This design was run with modified .lib files in place of the original ASAP7 PDK's. Gate delays, capacitances and power were changed (see the excerpt below), so these are not the results of the original ASAP7. The PDK's .lef, .gds and wire RC files are unchanged.

[src/rtl/pipe_hazard_ctrl_if.sv]
// Handshake bundle between the hazard controller and the pipeline datapath.
// The slave modport is the controller side; the master modport is the datapath side.
interface pipe_hazard_ctrl_if #(
    parameter int unsigned CNT_W = 16
);
    logic [4:0]       rs_id;
    logic [4:0]       rt_id;
    logic             uses_rs_id;
    logic             uses_rt_id;
    logic             MemRead_ex;
    logic             RegWrite_ex;
    logic [4:0]       Wreg_addr_ex;
    logic             PCSrc_ex;
    logic             dmem_req;
    logic             dmem_ready;
    logic             PC_write;
    logic             IFID_write;
    logic             IFID_flush;
    logic             IDEX_bubble;
    logic             pipe_freeze;
    logic [CNT_W-1:0] stall_cnt;
    logic [CNT_W-1:0] flush_cnt;
    logic [1:0]       hz_state;

    modport slave (
        input  rs_id, rt_id, uses_rs_id, uses_rt_id, MemRead_ex, RegWrite_ex,
        input  Wreg_addr_ex, PCSrc_ex, dmem_req, dmem_ready,
        output PC_write, IFID_write, IFID_flush, IDEX_bubble, pipe_freeze,
        output stall_cnt, flush_cnt, hz_state
    );

    modport master (
        output rs_id, rt_id, uses_rs_id, uses_rt_id, MemRead_ex, RegWrite_ex,
        output Wreg_addr_ex, PCSrc_ex, dmem_req, dmem_ready,
        input  PC_write, IFID_write, IFID_flush, IDEX_bubble, pipe_freeze,
        input  stall_cnt, flush_cnt, hz_state
    );
endinterface

[src/rtl/pipe_hazard_ctrl.sv]
// Hazard and sequencing controller for the ID/EX register and its neighbours.
// Detects load-use hazards, flushes wrong-path work on EX-resolved branches,
// freezes the pipe on data-memory wait states and keeps saturating debug counters.
// Control outputs are combinational so they settle before the negedge that
// loads the pipeline registers. LOAD_STALL_CYCLES must lie in 1..3.
module pipe_hazard_ctrl #(
    parameter int unsigned LOAD_STALL_CYCLES = 1,
    parameter int unsigned CNT_W             = 16
) (
    input  logic                     CLK,
    input  logic                     RST_N,
    pipe_hazard_ctrl_if.slave        hz_if
);

    typedef enum logic [1:0] {
        StRun    = 2'd0,
        StLstall = 2'd1,
        StMwait  = 2'd2
    } state_e;

    localparam logic [CNT_W-1:0] CntMax      = '1;
    localparam logic [1:0]       LoadCntInit = 2'(LOAD_STALL_CYCLES - 1);

    state_e           state_q, state_d;
    state_e           ret_q, ret_d;     // state to resume once the memory wait ends
    logic [1:0]       lcnt_q, lcnt_d;   // remaining LSTALL bubbles
    logic [CNT_W-1:0] stall_cnt_q, stall_cnt_d;
    logic [CNT_W-1:0] flush_cnt_q, flush_cnt_d;

    logic   hz;
    logic   fz;
    state_e eff_st;

    function automatic logic [CNT_W-1:0] sat_inc(input logic [CNT_W-1:0] v);
        return (v == CntMax) ? v : v + CNT_W'(1);
    endfunction

    // Hazard and freeze detection.
    always_comb begin
        hz = hz_if.MemRead_ex && hz_if.RegWrite_ex && (hz_if.Wreg_addr_ex != 5'd0) &&
             ((hz_if.uses_rs_id && (hz_if.rs_id == hz_if.Wreg_addr_ex)) ||
              (hz_if.uses_rt_id && (hz_if.rt_id == hz_if.Wreg_addr_ex)));
        fz = hz_if.dmem_req && !hz_if.dmem_ready;
        // On the release cycle of a memory wait, the resumed state governs behaviour.
        eff_st = (state_q == StMwait) ? ret_q : state_q;
    end

    // Pipeline control outputs, priority freeze > branch flush > stall > normal.
    always_comb begin
        hz_if.PC_write    = 1'b1;
        hz_if.IFID_write  = 1'b1;
        hz_if.IFID_flush  = 1'b0;
        hz_if.IDEX_bubble = 1'b0;
        hz_if.pipe_freeze = 1'b0;
        if (!RST_N) begin
            // Drive NOPs into the unreset pipeline registers while held in reset.
            hz_if.PC_write    = 1'b0;
            hz_if.IFID_write  = 1'b0;
            hz_if.IFID_flush  = 1'b1;
            hz_if.IDEX_bubble = 1'b1;
        end else if (fz) begin
            hz_if.PC_write    = 1'b0;
            hz_if.IFID_write  = 1'b0;
            hz_if.pipe_freeze = 1'b1;
        end else if (hz_if.PCSrc_ex) begin
            hz_if.IFID_flush  = 1'b1;
            hz_if.IDEX_bubble = 1'b1;
        end else if ((eff_st == StRun && hz) || eff_st == StLstall) begin
            hz_if.PC_write    = 1'b0;
            hz_if.IFID_write  = 1'b0;
            hz_if.IDEX_bubble = 1'b1;
        end
    end

    // Next-state and counter update.
    always_comb begin
        state_d     = state_q;
        ret_d       = ret_q;
        lcnt_d      = lcnt_q;
        stall_cnt_d = stall_cnt_q;
        flush_cnt_d = flush_cnt_q;
        if (fz) begin
            // Frozen cycles hold everything; only remember where to come back to.
            if (state_q != StMwait) begin
                ret_d   = state_q;
                state_d = StMwait;
            end
        end else begin
            state_d = eff_st;
            if (hz_if.PCSrc_ex) begin
                state_d     = StRun;
                flush_cnt_d = sat_inc(flush_cnt_q);
            end else if (eff_st == StLstall) begin
                stall_cnt_d = sat_inc(stall_cnt_q);
                lcnt_d      = lcnt_q - 2'd1;
                if (lcnt_q == 2'd1) begin
                    state_d = StRun;
                end
            end else if (hz) begin
                stall_cnt_d = sat_inc(stall_cnt_q);
                if (LOAD_STALL_CYCLES > 1) begin
                    state_d = StLstall;
                    lcnt_d  = LoadCntInit;
                end
            end
        end
    end

    // State and counter registers.
    always_ff @(posedge CLK or negedge RST_N) begin
        if (!RST_N) begin
            state_q     <= StRun;
            ret_q       <= StRun;
            lcnt_q      <= 2'd0;
            stall_cnt_q <= '0;
            flush_cnt_q <= '0;
        end else begin
            state_q     <= state_d;
            ret_q       <= ret_d;
            lcnt_q      <= lcnt_d;
            stall_cnt_q <= stall_cnt_d;
            flush_cnt_q <= flush_cnt_d;
        end
    end

    assign hz_if.stall_cnt = stall_cnt_q;
    assign hz_if.flush_cnt = flush_cnt_q;
    assign hz_if.hz_state  = state_q;

endmodule

[src/flat_wrapper.sv]
// flat-port wrapper written by rule: the top's interface ports become plain ports
module pipe_hazard_ctrl_flat 
#(
    parameter int unsigned LOAD_STALL_CYCLES = 1,
    parameter int unsigned CNT_W             = 16
)
  (CLK, RST_N, hz_if_rs_id, hz_if_rt_id, hz_if_uses_rs_id, hz_if_uses_rt_id, hz_if_MemRead_ex, hz_if_RegWrite_ex, hz_if_Wreg_addr_ex, hz_if_PCSrc_ex, hz_if_dmem_req, hz_if_dmem_ready, hz_if_PC_write, hz_if_IFID_write, hz_if_IFID_flush, hz_if_IDEX_bubble, hz_if_pipe_freeze, hz_if_stall_cnt, hz_if_flush_cnt, hz_if_hz_state);
  pipe_hazard_ctrl_if #(.CNT_W(CNT_W)) hz_if_i ();
  input  logic CLK;
  input  logic RST_N;
  input wire logic [$bits(hz_if_i.rs_id)-1:0] hz_if_rs_id;
  input wire logic [$bits(hz_if_i.rt_id)-1:0] hz_if_rt_id;
  input wire logic [$bits(hz_if_i.uses_rs_id)-1:0] hz_if_uses_rs_id;
  input wire logic [$bits(hz_if_i.uses_rt_id)-1:0] hz_if_uses_rt_id;
  input wire logic [$bits(hz_if_i.MemRead_ex)-1:0] hz_if_MemRead_ex;
  input wire logic [$bits(hz_if_i.RegWrite_ex)-1:0] hz_if_RegWrite_ex;
  input wire logic [$bits(hz_if_i.Wreg_addr_ex)-1:0] hz_if_Wreg_addr_ex;
  input wire logic [$bits(hz_if_i.PCSrc_ex)-1:0] hz_if_PCSrc_ex;
  input wire logic [$bits(hz_if_i.dmem_req)-1:0] hz_if_dmem_req;
  input wire logic [$bits(hz_if_i.dmem_ready)-1:0] hz_if_dmem_ready;
  output wire logic [$bits(hz_if_i.PC_write)-1:0] hz_if_PC_write;
  output wire logic [$bits(hz_if_i.IFID_write)-1:0] hz_if_IFID_write;
  output wire logic [$bits(hz_if_i.IFID_flush)-1:0] hz_if_IFID_flush;
  output wire logic [$bits(hz_if_i.IDEX_bubble)-1:0] hz_if_IDEX_bubble;
  output wire logic [$bits(hz_if_i.pipe_freeze)-1:0] hz_if_pipe_freeze;
  output wire logic [$bits(hz_if_i.stall_cnt)-1:0] hz_if_stall_cnt;
  output wire logic [$bits(hz_if_i.flush_cnt)-1:0] hz_if_flush_cnt;
  output wire logic [$bits(hz_if_i.hz_state)-1:0] hz_if_hz_state;
  assign hz_if_i.rs_id = hz_if_rs_id;
  assign hz_if_i.rt_id = hz_if_rt_id;
  assign hz_if_i.uses_rs_id = hz_if_uses_rs_id;
  assign hz_if_i.uses_rt_id = hz_if_uses_rt_id;
  assign hz_if_i.MemRead_ex = hz_if_MemRead_ex;
  assign hz_if_i.RegWrite_ex = hz_if_RegWrite_ex;
  assign hz_if_i.Wreg_addr_ex = hz_if_Wreg_addr_ex;
  assign hz_if_i.PCSrc_ex = hz_if_PCSrc_ex;
  assign hz_if_i.dmem_req = hz_if_dmem_req;
  assign hz_if_i.dmem_ready = hz_if_dmem_ready;
  assign hz_if_PC_write = hz_if_i.PC_write;
  assign hz_if_IFID_write = hz_if_i.IFID_write;
  assign hz_if_IFID_flush = hz_if_i.IFID_flush;
  assign hz_if_IDEX_bubble = hz_if_i.IDEX_bubble;
  assign hz_if_pipe_freeze = hz_if_i.pipe_freeze;
  assign hz_if_stall_cnt = hz_if_i.stall_cnt;
  assign hz_if_flush_cnt = hz_if_i.flush_cnt;
  assign hz_if_hz_state = hz_if_i.hz_state;
  pipe_hazard_ctrl #(.LOAD_STALL_CYCLES(LOAD_STALL_CYCLES), .CNT_W(CNT_W)) u_core (.CLK(CLK), .RST_N(RST_N), .hz_if(hz_if_i));
endmodule
[config.mk]
export PLATFORM = asap7
export DESIGN_NAME = pipe_hazard_ctrl_flat
export DESIGN_NICKNAME = d
export VERILOG_FILES = /design/src/rtl/pipe_hazard_ctrl_if.sv /design/src/rtl/pipe_hazard_ctrl.sv /design/src/flat_wrapper.sv
export SDC_FILE = /design/constraint.sdc
export NUM_CORES = 1
export LEC_CHECK = 0
export ABC_AREA = 1
export BC_NLDM_LIB_FILES = /design/modified/asap7sc7p5t_AO_RVT_FF_nldm_211120.lib /design/modified/asap7sc7p5t_INVBUF_RVT_FF_nldm_220122.lib /design/modified/asap7sc7p5t_OA_RVT_FF_nldm_211120.lib /design/modified/asap7sc7p5t_SIMPLE_RVT_FF_nldm_211120.lib /design/modified/asap7sc7p5t_SEQ_RVT_FF_nldm_220123.lib
export BUFFER_PORTS_ARGS = -buffer_cell BUFx3_ASAP7_75t_R
export CAP_MARGIN = 15
export CELL_PAD_IN_SITES_DETAIL_PLACEMENT = 1
export CELL_PAD_IN_SITES_GLOBAL_PLACEMENT = 2
export CORE_UTILIZATION = 36
export CORNER = BC
export DETAILED_ROUTE_END_ITERATION = 8
export PLACE_DENSITY_LB_ADDON = 0.12
export SYNTH_ARGS = -nofsm -noshare
export SYNTH_HDL_FRONTEND = slang
export SYNTH_SLANG_ARGS = --single-unit
export TNS_END_PERCENT = 10
[constraint.sdc]
# times in ps, capacitances in fF
create_clock -name CLK -period 190 [get_ports CLK]
set_input_delay 28.5 -clock CLK [delete_from_list [all_inputs] [get_ports CLK]]
set_output_delay 28.5 -clock CLK [all_outputs]
set_load 1 [all_outputs]
[asap7_excerpts/config.mk]
# Some lines of asap7/config.mk
# The design's config.mk overrides what is set with ?=.
export DONT_USE_CELLS          = *x1p*_ASAP7* *xp*_ASAP7*
export DONT_USE_CELLS          += SDF* ICG*
export IO_PLACER_H             ?= M4
export IO_PLACER_V             ?= M5
export PLACE_DENSITY ?= 0.60
export MIN_ROUTING_LAYER       ?= M2
export MIN_CLK_ROUTING_LAYER   ?= M4
export MAX_ROUTING_LAYER       ?= M7
[asap7_excerpts/tech.lef]
# Some lines of asap7/lef/asap7_tech_1x_201209.lef
LAYER M1
  TYPE ROUTING ;
  DIRECTION VERTICAL ;
  PITCH 0.036 ;
  WIDTH 0.018 ;
END M1
LAYER M2
  TYPE ROUTING ;
  DIRECTION HORIZONTAL ;
  WIDTH 0.018 ;
  PITCH 0.045 0.036 ;
END M2
LAYER M3
  TYPE ROUTING ;
  DIRECTION VERTICAL ;
  PITCH 0.036 ;
  WIDTH 0.018 ;
END M3
LAYER M4
  TYPE ROUTING ;
  DIRECTION HORIZONTAL ;
  PITCH 0.048 ;
  WIDTH 0.024 ;
END M4
LAYER M5
  TYPE ROUTING ;
  DIRECTION VERTICAL ;
  PITCH 0.048 ;
  WIDTH 0.024 ;
END M5
LAYER M6
  TYPE ROUTING ;
  DIRECTION HORIZONTAL ;
  PITCH 0.064 ;
  WIDTH 0.032 ;
END M6
LAYER M7
  TYPE ROUTING ;
  DIRECTION VERTICAL ;
  PITCH 0.064 ;
  WIDTH 0.032 ;
  TYPE ROUTING ;
  DIRECTION VERTICAL ;
END M7
# Some lines of asap7/lef/asap7sc7p5t_28_R_1x_220121a.lef
SITE asap7sc7p5t
  CLASS CORE ;
  SIZE 0.054 BY 0.270 ;
END asap7sc7p5t
[asap7_excerpts/setRC.tcl]
# Some lines of asap7/setRC.tcl
# Resistance in kohm and capacitance in fF, per um of wire. Final timing uses extracted values instead.
set_layer_rc -layer M2 -resistance 4.62311E-02 -capacitance 1.84542E-01
set_layer_rc -layer M3 -resistance 3.63251E-02 -capacitance 1.53955E-01
set_layer_rc -layer M4 -resistance 2.03083E-02 -capacitance 1.89434E-01
set_layer_rc -layer M5 -resistance 1.93005E-02 -capacitance 1.71593E-01
set_layer_rc -layer M6 -resistance 1.18619E-02 -capacitance 1.76146E-01
set_layer_rc -layer M7 -resistance 1.25311E-02 -capacitance 1.47030E-01
set_wire_rc -signal -resistance 3.23151E-02 -capacitance 1.73323E-01
set_wire_rc -clock -resistance 5.13971E-02 -capacitance 1.44549E-01
[asap7_excerpts/modified/cells.lib]
/* modified .lib: these are not the original PDK's values */
/* Excerpt of the modified library that the flow read. It holds, for a selection of cell families,
   the type with the most instances after synthesis of the first run. It also covers part of the
   worst setup path after synthesis of the first run. Some of that path's arcs have their delay
   table, with only the index points near the path's slews and loads. The other tables are samples,
   cut to their first index points. All files have the units and conditions of the first. Other
   cells, attributes and tables are omitted. */
/* /design/modified/asap7sc7p5t_AO_RVT_FF_nldm_211120.lib (modified) */
library (asap7sc7p5t_AO_RVT_FF_nldm_211120) {
  delay_model : table_lookup;
  capacitive_load_unit (1,ff);
  leakage_power_unit : "1pW";
  time_unit : "1ps";
  voltage_unit : "1V";
  nom_voltage : 0.77;
  lu_table_template (delay_template_7x7_x1) {
    variable_1 : input_net_transition;
    variable_2 : total_output_net_capacitance;
  }
  cell (AOI21x1_ASAP7_75t_R) {
    area : 0.11664;
    leakage_power () {
      value : 86.4481;
    }
    pin (Y) {
      direction : output;
      function : "(!A1 * !B) + (!A2 * !B)";
      timing () {
        related_pin : "A1";
        timing_sense : negative_unate;
        timing_type : combinational;
        cell_rise (delay_template_7x7_x1) {
          index_1 ("5, 10");
          index_2 ("0.36, 0.72");
          values ( \
            "3.87929, 4.55284", \
            "4.49043, 5.23921" \
          );
        }
      }
    }
    pin (A1) {
      direction : input;
      capacitance : 1.7853;
    }
    pin (A2) {
      direction : input;
      capacitance : 1.56927;
    }
    pin (B) {
      direction : input;
      capacitance : 1.78793;
    }
  }
}
/* /design/modified/asap7sc7p5t_INVBUF_RVT_FF_nldm_220122.lib (modified) */
library (asap7sc7p5t_INVBUF_RVT_FF_nldm_211120) {
  lu_table_template (delay_template_7x7_x1) {
    variable_1 : input_net_transition;
    variable_2 : total_output_net_capacitance;
  }
  cell (BUFx3_ASAP7_75t_R) {
    area : 0.08748;
    leakage_power () {
      value : 87.4116;
    }
    pin (Y) {
      direction : output;
      function : "A";
    }
    pin (A) {
      direction : input;
      capacitance : 0.943178;
    }
  }
  cell (BUFx4f_ASAP7_75t_R) {
    area : 0.11664;
    pin (Y) {
      direction : output;
      function : "A";
      timing () {
        related_pin : "A";
        timing_sense : positive_unate;
        timing_type : combinational;
        cell_fall (delay_template_7x7_x1) {
          index_1 ("5, 10, 20");
          index_2 ("5.76, 11.52, 23.04");
          values ( \
            "9.30384, 11.6441, 15.9595", \
            "10.3526, 12.6885, 17.0125", \
            "12.2229, 14.5681, 18.8668" \
          );
        }
      }
    }
    pin (A) {
      direction : input;
      capacitance : 1.48233;
    }
  }
  cell (INVx1_ASAP7_75t_R) {
    area : 0.04374;
    leakage_power () {
      value : 30.3331;
    }
    pin (Y) {
      direction : output;
      function : "!A";
    }
    pin (A) {
      direction : input;
      capacitance : 0.779436;
    }
  }
  cell (INVx5_ASAP7_75t_R) {
    area : 0.10206;
    pin (Y) {
      direction : output;
      function : "!A";
      timing () {
        related_pin : "A";
        timing_sense : negative_unate;
        timing_type : combinational;
        cell_fall (delay_template_7x7_x1) {
          index_1 ("5, 10, 20, 40");
          index_2 ("5.76, 11.52");
          values ( \
            "3.37052, 4.99364", \
            "4.18768, 5.89068", \
            "5.32159, 7.51902", \
            "6.75332, 9.68538" \
          );
        }
      }
    }
    pin (A) {
      direction : input;
      capacitance : 3.6804;
    }
  }
}
/* /design/modified/asap7sc7p5t_OA_RVT_FF_nldm_211120.lib (modified) */
library (asap7sc7p5t_OA_RVT_FF_nldm_211120) {
  lu_table_template (delay_template_7x7_x1) {
    variable_1 : input_net_transition;
    variable_2 : total_output_net_capacitance;
  }
  cell (OAI21x1_ASAP7_75t_R) {
    area : 0.11664;
    leakage_power () {
      value : 57.692;
    }
    pin (Y) {
      direction : output;
      function : "(!A1 * !A2) + (!B)";
      timing () {
        related_pin : "A1";
        timing_sense : negative_unate;
        timing_type : combinational;
        cell_rise (delay_template_7x7_x1) {
          index_1 ("5, 10, 20");
          index_2 ("0.72, 1.44, 2.88");
          values ( \
            "5.64183, 7.05963, 9.80278", \
            "6.75584, 8.1514, 10.9029", \
            "8.61501, 10.3411, 13.2885" \
          );
        }
      }
    }
    pin (A1) {
      direction : input;
      capacitance : 1.36313;
    }
    pin (A2) {
      direction : input;
      capacitance : 1.18681;
    }
    pin (B) {
      direction : input;
      capacitance : 1.51678;
    }
  }
}
/* /design/modified/asap7sc7p5t_SIMPLE_RVT_FF_nldm_211120.lib (modified) */
library (asap7sc7p5t_SIMPLE_RVT_FF_nldm_250407) {
  lu_table_template (delay_template_7x7) {
    variable_1 : input_net_transition;
    variable_2 : total_output_net_capacitance;
  }
  power_lut_template (power_template_7x7) {
    variable_1 : input_transition_time;
    variable_2 : total_output_net_capacitance;
  }
  cell (AND3x1_ASAP7_75t_R) {
    area : 0.08748;
    cell_leakage_power : 45.1376;
    leakage_power () {
      value : 45.1376;
    }
    pin (Y) {
      direction : output;
      function : "(A * B * C)";
      timing () {
        related_pin : "B";
        timing_sense : positive_unate;
        timing_type : combinational;
        cell_fall (delay_template_7x7) {
          index_1 ("5, 10");
          index_2 ("1.44, 2.88");
          values ( \
            "8.29966, 10.5776", \
            "9.37462, 11.6575" \
          );
        }
      }
      internal_power () {
        related_pin : "C";
        rise_power (power_template_7x7) {
          index_1 ("5, 10");
          index_2 ("0.72, 1.44");
          values ( \
            "0.383852, 0.394277", \
            "0.372534, 0.382846" \
          );
        }
      }
    }
    pin (A) {
      direction : input;
      capacitance : 0.725187;
    }
    pin (B) {
      direction : input;
      capacitance : 0.679816;
    }
    pin (C) {
      direction : input;
      capacitance : 0.716413;
    }
  }
  cell (AND3x4_ASAP7_75t_R) {
    area : 0.20412;
    pin (Y) {
      direction : output;
      function : "(A * B * C)";
      timing () {
        related_pin : "A";
        timing_sense : positive_unate;
        timing_type : combinational;
        cell_rise (delay_template_7x7) {
          index_1 ("10, 20");
          index_2 ("5.76, 11.52");
          values ( \
            "15.0977, 18.2801", \
            "16.889, 20.0688" \
          );
        }
      }
    }
    pin (A) {
      direction : input;
      capacitance : 1.20464;
    }
    pin (B) {
      direction : input;
      capacitance : 1.15519;
    }
    pin (C) {
      direction : input;
      capacitance : 1.19457;
    }
  }
  cell (AND4x2_ASAP7_75t_R) {
    area : 0.11664;
    pin (Y) {
      direction : output;
      function : "(A * B * C * D)";
      timing () {
        related_pin : "A";
        timing_sense : positive_unate;
        timing_type : combinational;
        cell_rise (delay_template_7x7) {
          index_1 ("10, 20");
          index_2 ("2.88, 5.76, 11.52");
          values ( \
            "18.389, 21.8507, 27.6893", \
            "20.0989, 23.5546, 29.3831" \
          );
        }
      }
    }
    pin (A) {
      direction : input;
      capacitance : 0.729101;
    }
    pin (B) {
      direction : input;
      capacitance : 0.681143;
    }
    pin (C) {
      direction : input;
      capacitance : 0.678617;
    }
    pin (D) {
      direction : input;
      capacitance : 0.698299;
    }
  }
  cell (NAND2x1_ASAP7_75t_R) {
    area : 0.08748;
    cell_leakage_power : 56.2276;
    leakage_power () {
      value : 56.2276;
    }
    pin (Y) {
      direction : output;
      function : "(!A) + (!B)";
      timing () {
        related_pin : "A";
        timing_sense : negative_unate;
        timing_type : combinational;
        cell_rise (delay_template_7x7) {
          index_1 ("5, 10, 20");
          index_2 ("0.72, 1.44, 2.88");
          values ( \
            "6.7468, 8.48876, 11.8749", \
            "8.17276, 9.92513, 13.3343", \
            "10.696, 12.7811, 16.3247" \
          );
        }
      }
    }
    pin (A) {
      direction : input;
      capacitance : 1.07898;
    }
    pin (B) {
      direction : input;
      capacitance : 1.08055;
    }
  }
  cell (NOR2x1_ASAP7_75t_R) {
    area : 0.08748;
    cell_leakage_power : 33.4872;
    leakage_power () {
      value : 33.4872;
    }
    pin (Y) {
      direction : output;
      function : "(!A * !B)";
    }
    pin (A) {
      direction : input;
      capacitance : 1.02407;
    }
    pin (B) {
      direction : input;
      capacitance : 1.03794;
    }
  }
  cell (NOR2x2_ASAP7_75t_R) {
    area : 0.1458;
    pin (Y) {
      direction : output;
      function : "(!A * !B)";
      timing () {
        related_pin : "B";
        timing_sense : negative_unate;
        timing_type : combinational;
        cell_rise (delay_template_7x7) {
          index_1 ("5, 10");
          index_2 ("1.44, 2.88, 5.76");
          values ( \
            "4.99393, 6.617, 9.73955", \
            "6.13389, 7.8552, 10.9914" \
          );
        }
      }
    }
    pin (A) {
      direction : input;
      capacitance : 1.98181;
    }
    pin (B) {
      direction : input;
      capacitance : 2.09299;
    }
  }
  cell (TIEHIx1_ASAP7_75t_R) {
    area : 0.04374;
    cell_leakage_power : 0.934034;
    leakage_power () {
      value : 0.934034;
    }
    pin (H) {
      direction : output;
      function : "1";
    }
  }
  cell (XOR2x2_ASAP7_75t_R) {
    area : 0.16038;
    cell_leakage_power : 91.4776;
    leakage_power () {
      value : 91.4776;
    }
    pin (Y) {
      direction : output;
      function : "(A * !B) + (!A * B)";
      timing () {
        related_pin : "A";
        timing_sense : non_unate;
        timing_type : combinational;
        cell_rise (delay_template_7x7) {
          index_1 ("5, 10, 20");
          index_2 ("1.44, 2.88");
          values ( \
            "16.1949, 18.0074", \
            "17.2236, 19.039", \
            "19.0127, 20.8297" \
          );
        }
      }
      internal_power () {
        related_pin : "B";
        rise_power (power_template_7x7) {
          index_1 ("5, 10, 20");
          index_2 ("1.44, 2.88, 5.76");
          values ( \
            "1.14205, 1.15398, 1.17366", \
            "1.13123, 1.14557, 1.16115", \
            "1.12511, 1.13856, 1.156" \
          );
        }
      }
    }
    pin (A) {
      direction : input;
      capacitance : 1.1452;
    }
    pin (B) {
      direction : input;
      capacitance : 1.244;
    }
  }
}
/* /design/modified/asap7sc7p5t_SEQ_RVT_FF_nldm_220123.lib (modified) */
library (asap7sc7p5t_SEQ_RVT_FF_nldm_220123) {
  lu_table_template (delay_template_7x7) {
    variable_1 : input_net_transition;
    variable_2 : total_output_net_capacitance;
  }
  power_lut_template (passive_power_template_7x1) {
    variable_1 : input_transition_time;
  }
  cell (DFFASRHQNx1_ASAP7_75t_R) {
    area : 0.37908;
    leakage_power () {
      value : 221.178;
    }
    pin (QN) {
      direction : output;
      function : "IQN";
      timing () {
        related_pin : "CLK";
        timing_sense : non_unate;
        timing_type : rising_edge;
        cell_fall (delay_template_7x7) {
          index_1 ("5, 10");
          index_2 ("5.76, 11.52");
          values ( \
            "50.7509, 64.7331", \
            "52.1324, 66.1141" \
          );
        }
      }
    }
    pin (CLK) {
      direction : input;
      capacitance : 0.568562;
      internal_power () {
        when : "(!D * !RESETN * !SETN * !QN)";
        rise_power (passive_power_template_7x1) {
          index_1 ("5, 10");
          values ( \
            "0.344535, 0.33955" \
          );
        }
      }
    }
    pin (D) {
      direction : input;
      capacitance : 0.704475;
    }
    pin (RESETN) {
      direction : input;
      capacitance : 0.907287;
    }
    pin (SETN) {
      direction : input;
      capacitance : 1.31584;
    }
    ff (IQN,IQNN) {
      clear : "!SETN";
      clocked_on : "CLK";
      next_state : "!D";
      preset : "!RESETN";
    }
  }
}
Results with the modified .lib:
## Cells and area after synthesis of the first run, for the excerpt's cell types

Cells by type:

| library cell | count | area (um^2) |
|---|---|---|
| INVx1 | 49 | 2.143 |
| DFFASRHQNx1 | 38 | 14.405 |
| AND3x1 | 35 | 3.062 |
| XOR2x2 | 23 | 3.689 |
| AOI21x1 | 19 | 2.216 |
| NAND2x1 | 18 | 1.575 |
| OAI21x1 | 16 | 1.866 |
| NOR2x1 | 16 | 1.400 |
| NOR2x2 | 13 | 1.895 |
| AND4x2 | 2 | 0.233 |
| BUFx3 | 2 | 0.175 |
| AND3x4 | 1 | 0.204 |
| BUFx4f | 1 | 0.117 |
| INVx5 | 1 | 0.102 |
| TIEHIx1 | 1 | 0.044 |
| other types (17) | 46 | 5.642 |
| total | 281 | 38.768 |

## Worst setup path after synthesis of the first run, arc by arc

No wires, ideal clock.

- Kind: register to register
- Clock arrival at the launching flip-flop: 0.0 ps

Arcs:

| library cell | arc | edges | input slew (ps) | fanout | load (fF) | cell delay (ps) |
|---|---|---|---|---|---|---|
| DFFASRHQNx1 | CLK->QN | rise->fall | 0.0 | 4 | 5.89 | 49.7 |
| NOR2x2 | A->Y | fall->rise | 36.9 | 4 | 3.23 | 12.1 |
| AND4x2 | A->Y | rise->rise | 14.9 | 5 | 4.01 | 20.6 |
| AND4x2 | A->Y | rise->rise | 13.0 | 5 | 4.95 | 21.4 |
| AND3x4 | A->Y | rise->rise | 14.8 | 4 | 7.77 | 17.1 |
| INVx5 | A->Y | rise->fall | 11.7 | 4 | 7.75 | 5.0 |
| BUFx4f | A->Y | fall->fall | 6.3 | 10 | 6.67 | 10.0 |
| AND3x1 | B->Y | fall->fall | 7.2 | 1 | 2.09 | 9.8 |
| NOR2x2 | B->Y | fall->rise | 8.3 | 1 | 0.70 | 4.9 |

- Arrival time: 150.5 ps
- Data required time: 176.9 ps
- Slack: 26.4 ps

Results with the modified .lib:
==> results.md, run 1 <==
- Area Overhead vs Synth: 24.78%
- Clk_skew: 2.960 ps
- Synth warn: 1
- LEAKAGE: 21.50 nW
- Final period utilization: 93.08%
- GRT Total Usage: 6.200%
- Vias in the first global route: 2728
- Placeable core region: 105.8 sq um
- Post-synthesis cell type count: 32
- Final setup violation count: 0
- Die area: 153.2 sq um
- Final-report hold violation count: 0
- Min Hold Slack: 10.70 ps
- Synth Area per Inst: 0.1380 sq um
- Clk slew on worst S/H paths: 19 ps
- Cts repair resizes: 0
- Starting Density: 36.64%
- Critical path class: reg -> reg
- Layout cell share with drive strength beyond 1: 35.40%
- Max_cap viols: 0
- Yosys top cell area share: 37.16%
- DIE HEIGHT: 12.38 microns
- Post-Syn Area: 38.77 sq um
- Crit. End Element: register
- Status: finished clean
- Port Buffer Count: 62
- FF-to-FF setup slack: 13 ps
- Final Max Slew Viols: 0
- Upper clock frequency limit: 5654 MHz
- Seq/Total Area, Yosys: 37.16%
- Via-to-Cell Ratio: 5.728
- IO Count: 63
- Longest Clk Path Bufs: 2
- CP arrival: 191 ps
- Htree depth: 2
- Clock Sinks: 38
- Gr ovfl total: 0
- Crit start category: register
- Worst hold path class: in -> async
- Pwr Density: 25650 nW/um^2
- Worst EP required: 204 ps
- Antenna-violating nets left: 0
- First-pass GRT wire length: 1227 microns
- Dpl hpwl: 582.2 microns
- CTS tree: done
- Least-Margin Pin Slew: 68.67 ps
- CTS Root Cell: BUFx2
- Synth area leaders: DFFASRHQNx1 (37%), XOR2x2 (9.5%), AND3x1 (7.9%), AOI21x1 (5.7%), INVx1 (5.5%)
- Row cnt: 38
- Final net count: 410
- Final GP Congestion: 0.5191
- Maximum VDD drop: 9.545 mV
- Drt first pass iters: 2
- DRC: 0
- Maximum fanout along the worst path: 22
- Setup TNS: 0 ps
- N_diodes: 0
- Die width: 12.38 microns
- Pin count of the biggest net entering global routing: 39
- Synth area leader: DFFASRHQNx1
- CTS Hold Bufs: 0
- DR WL/cell: 1.585 microns
- Unrepaired setup endpoints after global routing: no
- WL final: 734 microns
- Fin crit period: 176.9 ps
- Skew-Pair Late Insertion Delay: 26 ps
- Starting DRT DRC Count: 28
- Post-CTS setup buffer count: 0
- Worst slew margin: 78.54%
- DR vias: 2652
- Total CTS buffers: 5
- Post-synthesis sequential element count: 38
- Post-Synthesis Cells: 281
==> report_power, final <==
part / switching, W / internal, W
clock: 0.000122 / 0.0000430
sequential: 0.0000885 / 0.000374
combinational: 0.000321 / 0.000292
==> state kept, by name, summed over array words and instances (netlist names) <==
signal	flops
u_core.hz_if.hz_state	2
u_core.lcnt_q	2
u_core.ret_q	2
u_core.hz_if.stall_cnt	16
u_core.hz_if.flush_cnt	16
==> Yosys cell counts <==
cell,number
BUFx2,1
NAND3x1,2
BUFx3,2
AND4x1,2
AO21x1,12
XNOR2x2,11
AND4x2,2
AO21x2,1
NOR2x1,16
NOR2x2,13
INVx1,49
XOR2x2,23
INVx2,1
OA211x2,1
AND3x4,1
AND3x2,1
AND3x1,35
BUFx6f,1
TIEHIx1,1
XOR2x1,2
BUFx12f,1
DFFASRHQNx1,38
OAI21x1,16
BUFx4f,1
NAND2x1,18
NAND2x2,1
AOI21x1,19
NOR3x1,1
AND2x2,6
AND5x1,1
INVx5,1
AOI22x1,1
==> cell usage in the layout (no fill, tap or decap), drive strengths merged <==
cell,netlist,final
BUF,6,73
INV,51,53
DFFASRHQN,38,38
TIEHI,1,38
AND3,37,37
NOR2,29,29
XOR2,25,25
AOI21,19,19
NAND2,19,19
OAI21,16,16
AO21,13,13
XNOR2,11,11
AND2,6,6
AND4,4,4
NAND3,2,2
NOR3,1,1
OA211,1,1
AND5,1,1
AOI22,1,1
==> path summary, 6_finish.rpt <==
path,startpoint,cells past startpoint,end
max,u_core.hz_if.stall_cnt[1],7,u_core.hz_if.stall_cnt[0]
min,RST_N,2,u_core.ret_q[0]
max reg2reg,u_core.hz_if.stall_cnt[1],7,u_core.hz_if.stall_cnt[0]
min reg2reg,u_core.ret_q[1],1,u_core.ret_q[1]
max in group asynchronous,RST_N,2,u_core.hz_if.stall_cnt[3]
min in group CLK,hz_if_dmem_ready,3,u_core.ret_q[1]
==> layout make-up <==
type                       instances  area (sq um)
clock buffer                       6        0.5395
clock inverter                     2        0.1458
fill                             718         57.45
inverter                          51         2.304
multi-input combinational        185         21.24
sequential                        38         14.41
tap                               76         2.216
tie                               38         1.662
timing repair buffer              67         5.861
==> per-stage QoR <==
| step | total power (W) | worst slack, ps | utilization, % | instances | cell area (sq um) |
|---|---|---|---|---|---|
| finish | 0.001241 | 13.15 | 45.72 | 463 | 48.38 |
| global route | 0.001298 | 7.562 | 45.72 | 463 | 48.38 |
| CTS | 0.001256 | 12.20 | 45.72 | 463 | 48.38 |
| detailed placement | 0.001091 | 15.10 | 45.07 | 455 | 47.69 |
| global placement | 0.001089 | 17.70 | 45.07 | 455 | 47.69 |
| floorplan | 0.0009334 | 26.41 | - | 318 | 40.39 |
==> critical path, cell delays in order, from the launching register on <==
cell	delay [ps]
DFFASRHQNx1	50
NOR2x2	13
AND4x2	21
AND4x2	22
AND3x4	17
INVx5	9
NAND2x2	17
XOR2x1	12
==> routing by layer <==
metal | GRT usage, % | up-vias | wire [microns]
M7 | 0 | - | 0
M6 | 0 | 0 | 0
M5 | 2.123 | 0 | 33
M4 | 2.421 | 39 | 51
M3 | 12.33 | 101 | 359
M2 | 13.51 | 1457 | 289
M1 | - | 1055 | -
==> logic make-up (layout without fill, tap and decap cells) <==
| kind of cell | after synthesis | in the layout | share of synthesized area, % |
|---|---|---|---|
| compound gates | 50 | 50 | 14.18 |
| flops | 38 | 38 | 37.16 |
| buf+inv | 57 | 126 | 7.935 |
| xor+xnor | 36 | 36 | 14.97 |
| simple gates | 99 | 99 | 25.65 |
| other cells | 1 | 38 | 0.1128 |
(Power assumes the default switching activity.)
==> run 2, diff against run 1 <==
SETUP_SLACK_MARGIN = 20.0   (was unset)
Results with the modified .lib:
==> run 2 against run 1 <==
  * Setup slack gained 11 ps
  * Final area grew 0.90%
  * Fmax is 6.6% higher
  * Final cell count grew 1.1%
  * Via count grew 0.57%
  * Wire length increased by 0.14%
  * Largest power group unchanged
==> results.md, run 2 (same netlist as run 1, synthesis figures left out) <==
- Status: finished clean
- Clock Sinks: 38 (unchanged)
- Longest Clk Path Bufs: 2 (unchanged)
- Maximum VDD drop: 9.561 mV (+0.17%)
- DIE HEIGHT: 12.38 microns (unchanged)
- Least-Margin Pin Slew: 68.28 ps (-0.3952 ps)
- Placeable core region: 105.8 sq um (unchanged)
- Critical path class: reg -> reg
- Final GP Congestion: 0.5191 (unchanged)
- Worst slew margin: 78.66% (+0.12 points)
- Combinational share of power: 50.1% (+0.6 points)
- Crit start category: register
- Die width: 12.38 microns (unchanged)
- Switching Fraction: 42.77% (-0.097 points)
- Worst slack, placed: 15.10 ps (unchanged)
- WL final: 735 microns (+0.14%)
- DR WL/cell: 1.571 microns (-0.93%)
- Worst reg2reg path endpoint: u_core.hz_if.stall_cnt[9]
- Skew-Pair Late Insertion Delay: 27 ps (about the same)
- Port Buffer Count: 62 (unchanged)
- Most frequent cells in the layout: BUFx3 (72), INVx1 (49), DFFASRHQNx1 (38), TIEHIx1 (38), AND3x1 (35)
- Final worst slack: 24.17 ps (+11.02 ps)
- Final setup violation count: 0 (unchanged)
- Pin count of the biggest net entering global routing: 39 (unchanged)
- Vias in the first global route: 2739 (+0.40%)
- Crit path launch: u_core.hz_if.stall_cnt[3]
- Gr ovfl total: 0 (unchanged)
- IO Count: 63 (unchanged)
- Htree depth: 2 (unchanged)
- Drt first pass iters: 2 (unchanged)
- Maximum fanout along the worst path: 22 (unchanged)
- Final period utilization: 87.28% (-5.8 points)
- LEAKAGE: 21.81 nW (+1.5%)
- Clk_skew: 3.014 ps (+0.05328 ps)
- Total power draw: 0.001250 W (+0.75%)
- Die area: 153.2 sq um (unchanged)
- CP Capture Point: u_core.hz_if.stall_cnt[9]
- Via-to-Cell Ratio: 5.699 (-0.51%)
- Total CTS buffers: 5 (unchanged)
- FF-to-FF setup slack: 24 ps (+11 ps)
- Pwr Density: 25610 nW/um^2 (-0.15%)
- Layout cell share with drive strength beyond 1: 36.22% (+0.82 points)
- Switching power total: 0.0005347 W (+0.52%)
- Unrepaired setup endpoints after global routing: yes
- First-pass GRT wire length: 1229 microns (+0.16%)
- Row cnt: 38 (unchanged)
- P_int: 0.0007154 W (+0.92%)
- Seq pwr share: 36.7% (-0.6 points)
- DRC: 0 (unchanged)
- N_diodes: 0 (unchanged)
- CP arrival: 180 ps (-11 ps)
- Dpl hpwl: 582.2 microns (unchanged)
- CTS tree: done
- Clock power frac: 13.2% (about the same)
- Cts repair resizes: 0 (unchanged)
- Fin crit period: 165.8 ps (-11.02 ps)
- Antenna-violating nets left: 0 (unchanged)
- Crit. End Element: register
- Final-report hold violation count: 0 (unchanged)
- GRT Total Usage: 6.204% (about the same)
- Leading cell type in the layout, fill and taps excluded: BUFx3
- Max_cap viols: 0 (unchanged)
- Worst hold path class: in -> async
- Final net count: 415 (+1.2%)
- Final Max Slew Viols: 0 (unchanged)
- Starting Density: 36.64% (unchanged)
- Placed cell count: 455 (unchanged)
- Area Overhead vs Synth: 25.91%
- DR vias: 2667 (+0.57%)
- Worst R2R Path Depth: 7 (unchanged)
- Worst EP required: 204 ps (about the same)
- Setup TNS: 0 ps (unchanged)
- Clk slew on worst S/H paths: 20 ps (about the same)
- Starting DRT DRC Count: 36 (+29%)
- Non-Filler Instances: 468 (+1.1%)
- Upper clock frequency limit: 6030 MHz (+6.6%)
- CTS Root Cell: BUFx2
- Reg2reg start: u_core.hz_if.stall_cnt[3]
[run 2: worst min path at each step]
| stage | from | to | slack (ps) | cells after the start |
|---|---|---|---|---|
| 2_1_floorplan | RST_N | u_core.hz_if.flush_cnt[0] | 13 | 0 |
| 3_3_place_gp | u_core.ret_q[1] | u_core.ret_q[1] | 37 | 1 |
| 3_5_place_dp | u_core.ret_q[1] | u_core.ret_q[1] | 37 | 1 |
| 4_1_cts | hz_if_dmem_ready | u_core.ret_q[1] | 12 | 3 |
| 5_1_grt | RST_N | u_core.ret_q[0] | 12 | 2 |
| 6_report | RST_N | u_core.ret_q[0] | 11 | 2 |
[run 2: final cells by class]
cell class	count	area, sq um
Fill cell	723	57.01
Multi-Input combinational cell	185	21.24
Sequential cell	38	14.41
Timing Repair Buffer	72	6.299
Inverter	51	2.304
Tap cell	76	2.216
Tie cell	38	1.662
Clock buffer	6	0.5395
Clock inverter	2	0.1458
[run 2: stage by stage]
step / instance area [sq um] / util, % / hold WS (ps)
3_3_place_gp: 47.69 / 45.07 / 37.00
4_1_cts: 48.55 / 45.88 / 12.20
2_1_floorplan: 40.39 / - / 13.29
3_5_place_dp: 47.69 / 45.07 / 36.79
5_1_grt: 48.81 / 46.13 / 12.45
6_report: 48.81 / 46.13 / 10.75
[run 2: critical path, stage by stage, from the launching register on]
cell,delay (ps)
DFFASRHQNx1,47
NOR2x1,13
AND4x2,22
AND4x2,20
AND3x4,17
INVx5,9
AND3x1,13
NOR2x2,5
[run 2: timing repair]
item                                    4_1_cts  5_1_grt
pin swaps                                     1        1
endpoints found under the setup margin        1       16
hold buffers                                  0        0
setup buffers                                 2        3
[run 2: power by group through the flow]
stage                     clock, W  combinational [W]  sequential, W
after detailed placement         0           0.000620       0.000471
final                     0.000165           0.000626       0.000459
after global placement           0           0.000619       0.000470
after floorplan                  0           0.000465       0.000468
after CTS                 0.000171           0.000629       0.000462
after global routing      0.000179           0.000665       0.000465
[run 2: layer usage]
layer / vias to the layer above / GRT usage (%) / wire, microns
M6: 0 / 0 / 0
M2: 1461 / 13.51 / 291
M7: - / 0 / 0
M1: 1066 / - / -
M4: 39 / 2.421 / 51
M5: 0 / 2.123 / 33
M3: 101 / 12.35 / 359
==> run 3, diff against run 2 <==
BUFFER_PORTS_ARGS = unset   (was -buffer_cell BUFx3_ASAP7_75t_R)
CORE_UTILIZATION = 41   (was 36)
DONT_BUFFER_PORTS = 1   (was unset)
Results with the modified .lib:
==> run 3 against run 2 <==
  * Register-to-register slack gained 2 ps
  * Core utilization rose by 1.4 points
  * Fmax increased by 1.2%
  * Sequential power decreased by 2%
  * Wire length down 5.3%
  * Via count shrank 9.5%
  * Clock power barely moved
  * Final cell count shrank 14%
  * Setup slack better by 2.0 ps
  * Count of clock-buffer cells in the layout up 1
  * Global-route usage up 0.22 points
  * Non-clock buffer count is 61 lower
==> results.md, run 3 (same netlist as run 1, synthesis figures left out) <==
- Status: finished clean
- Final Max Slew Viols: 0 (unchanged)
- GRT Total Usage: 6.424% (+0.22 points)
- Top Metal Used: M5
- Worst slew margin: 68.94% (-9.7 points)
- CP Capture Point: u_core.hz_if.flush_cnt[6]
- Clk_skew: 2.643 ps (-0.3708 ps)
- Reg2reg start: u_core.hz_if.flush_cnt[1]
- FF-to-FF setup slack: 26 ps (+2 ps)
- N_diodes: 0 (unchanged)
- Least-Margin Pin Slew: 99.39 ps (+31.11 ps)
- Leading cell type in the layout, fill and taps excluded: INVx1
- Starting DRT DRC Count: 27 (-25%)
- Die width: 11.72 microns (-5.3%)
- Crit path launch: u_core.hz_if.flush_cnt[1]
- Worst EP required: 203 ps (about the same)
- Skew-Pair Late Insertion Delay: 26 ps (about the same)
- Drt first pass iters: 3 (+1)
- CTS Root Cell: BUFx2
- Setup TNS: 0 ps (unchanged)
- Pin count of the biggest net entering global routing: 39 (unchanged)
- IO Count: 63 (unchanged)
- Clock Sinks: 38 (unchanged)
- Non-Filler Instances: 401 (-14%)
- LEAKAGE: 18.68 nW (-14%)
- Port Buffer Count: 0 (-100%)
- Final-report hold violation count: 0 (unchanged)
- Row cnt: 35 (-7.9%)
- Critical path class: reg -> reg
- Crit. End Element: register
- Clk slew on worst S/H paths: 18 ps (-2 ps)
- M3 wire length: 330 microns (-8.1%)
- Max_cap viols: 0 (unchanged)
- Worst R2R Path Depth: 7 (unchanged)
- Area of the multi-input gates: 21.24 sq um (unchanged)
- Longest Clk Path Bufs: 2 (unchanged)
- Area Overhead vs Synth: 11.92%
- Final setup violation count: 0 (unchanged)
- DRC: 0 (unchanged)
- Antenna-violating nets left: 0 (unchanged)
- Fin crit period: 163.8 ps (-2.029 ps)
- Upper clock frequency limit: 6105 MHz (+1.2%)
- Gr ovfl total: 0 (unchanged)
- Dpl hpwl: 545.6 microns (-6.3%)
- Pwr Density: 26890 nW/um^2 (+5.0%)
- WL M4: 68 microns (+33%)
- Final worst slack: 26.20 ps (+2.029 ps)
- Die area: 137.5 sq um (-10%)
- Placeable core region: 91.34 sq um (-14%)
- Crit start category: register
- CTS tree: done
- Fillers: 631 (-13%)
- DIE HEIGHT: 11.72 microns (-5.3%)
- Cts repair resizes: 0 (unchanged)
- Final GP Congestion: 0.5297 (+2.0%)
- Starting Density: 42.44% (+5.8 points)
- Layout cell share with drive strength beyond 1: 24.17% (-12 points)
- Worst hold path class: in -> reg
- First-pass GRT wire length: 1138 microns (-7.4%)
- DR vias: 2413 (-9.5%)
- Maximum VDD drop: 6.575 mV (-31%)
- Final period utilization: 86.21% (-1.1 points)
- Vias in the first global route: 2386 (-13%)
- Min Hold Slack: 4.989 ps (-5.765 ps)
- WL final: 696 microns (-5.3%)
- CP arrival: 177 ps (-3 ps)
- Final net count: 354 (-15%)
- Total CTS buffers: 5 (unchanged)
- Via-to-Cell Ratio: 6.017 (+5.6%)
- Placed cell count: 386 (-15%)
- Worst slack, placed: 15.77 ps (+0.6638 ps)
- Total power draw: 0.001167 W (-6.7%)
- Most frequent cells in the layout: INVx1 (50), DFFASRHQNx1 (38), TIEHIx1 (38)
- Unrepaired setup endpoints after global routing: no
- DR WL/cell: 1.736 microns (+11%)
- Maximum fanout along the worst path: 6 (-73%)
- Reg area: 14.41 sq um (unchanged)
- Routed M2 length: 273 microns (-6.2%)
- Worst reg2reg path endpoint: u_core.hz_if.flush_cnt[6]
- Htree depth: 2 (unchanged)
==> run 3: changes by cell type in the layout (fill, tap and decap cells not counted), sizes merged <==
| cell | before | now |
|---|---|---|
| BUF | 78 | 18 |
| INV | 53 | 52 |
==> run 3: per-stage QoR <==
| step | area, sq um | util [%] |
|---|---|---|
| after floorplan | 40.39 | - |
| after global placement | 42.06 | 46.05 |
| after detailed placement | 42.06 | 46.05 |
| after CTS | 43.22 | 47.31 |
| after global routing | 43.39 | 47.50 |
| final | 43.39 | 47.50 |
==> run 3: timing repair <==
item,CTS,global route
endpoints found under the setup margin,1,4
hold buffers,1,0
setup buffers,4,2
hold endpoints to repair,38,0
pin swaps,1,0
==> run 3: critical path, stage by stage (launching register included) <==
cell and delay, ps:
DFFASRHQNx1 46, INVx1 11, AND3x1 15, AND3x1 15, AND3x2 20, AND2x2 14
NOR2x1 11, XOR2x2 18
==> run 3: metal layers <==
| metal | vias to the layer above | track usage (%) |
|---|---|---|
| M7 | - | 0 |
| M6 | 0 | 0 |
| M5 | 0 | 1.582 |
| M4 | 26 | 2.969 |
| M3 | 106 | 13.09 |
| M2 | 1338 | 13.70 |
| M1 | 943 | - |
==> run 3: how the worst min path moves through the flow <==
| stage | start | to | slack (ps) | cells past startpoint |
|---|---|---|---|---|
| CTS | hz_if_dmem_ready | u_core.ret_q[1] | 4 | 2 |
| global route | hz_if_dmem_ready | u_core.ret_q[1] | 3 | 2 |
| floorplan | RST_N | u_core.hz_if.flush_cnt[0] | 13 | 0 |
| detailed placement | RST_N | u_core.hz_if.flush_cnt[12] | 15 | 0 |
| finish | hz_if_dmem_ready | u_core.ret_q[1] | 5 | 2 |
| global placement | RST_N | u_core.ret_q[0] | 15 | 0 |
==> run 3: area by class of cell <==
cell class	instances	area share (%)
clock buffer	7	1.579
multi-input combinational	185	48.96
sequential	38	33.20
timing repair buffer	11	2.319
tap	70	4.704
clock inverter	1	0.1008
tie	38	3.831
inverter	51	5.309
==> run 3: power by group <==
| part | switching [W] | total [W] | internal (W) | leakage, nW |
|---|---|---|---|---|
| Combinational | 0.000306 | 0.000551 | 0.000245 | 13.5 |
| Clock | 0.000115 | 0.000165 | 0.0000495 | 0.350 |
| Sequential | 0.0000774 | 0.000452 | 0.000374 | 4.85 |
| Total | 0.000498 | 0.00117 | 0.000668 | 18.7 |
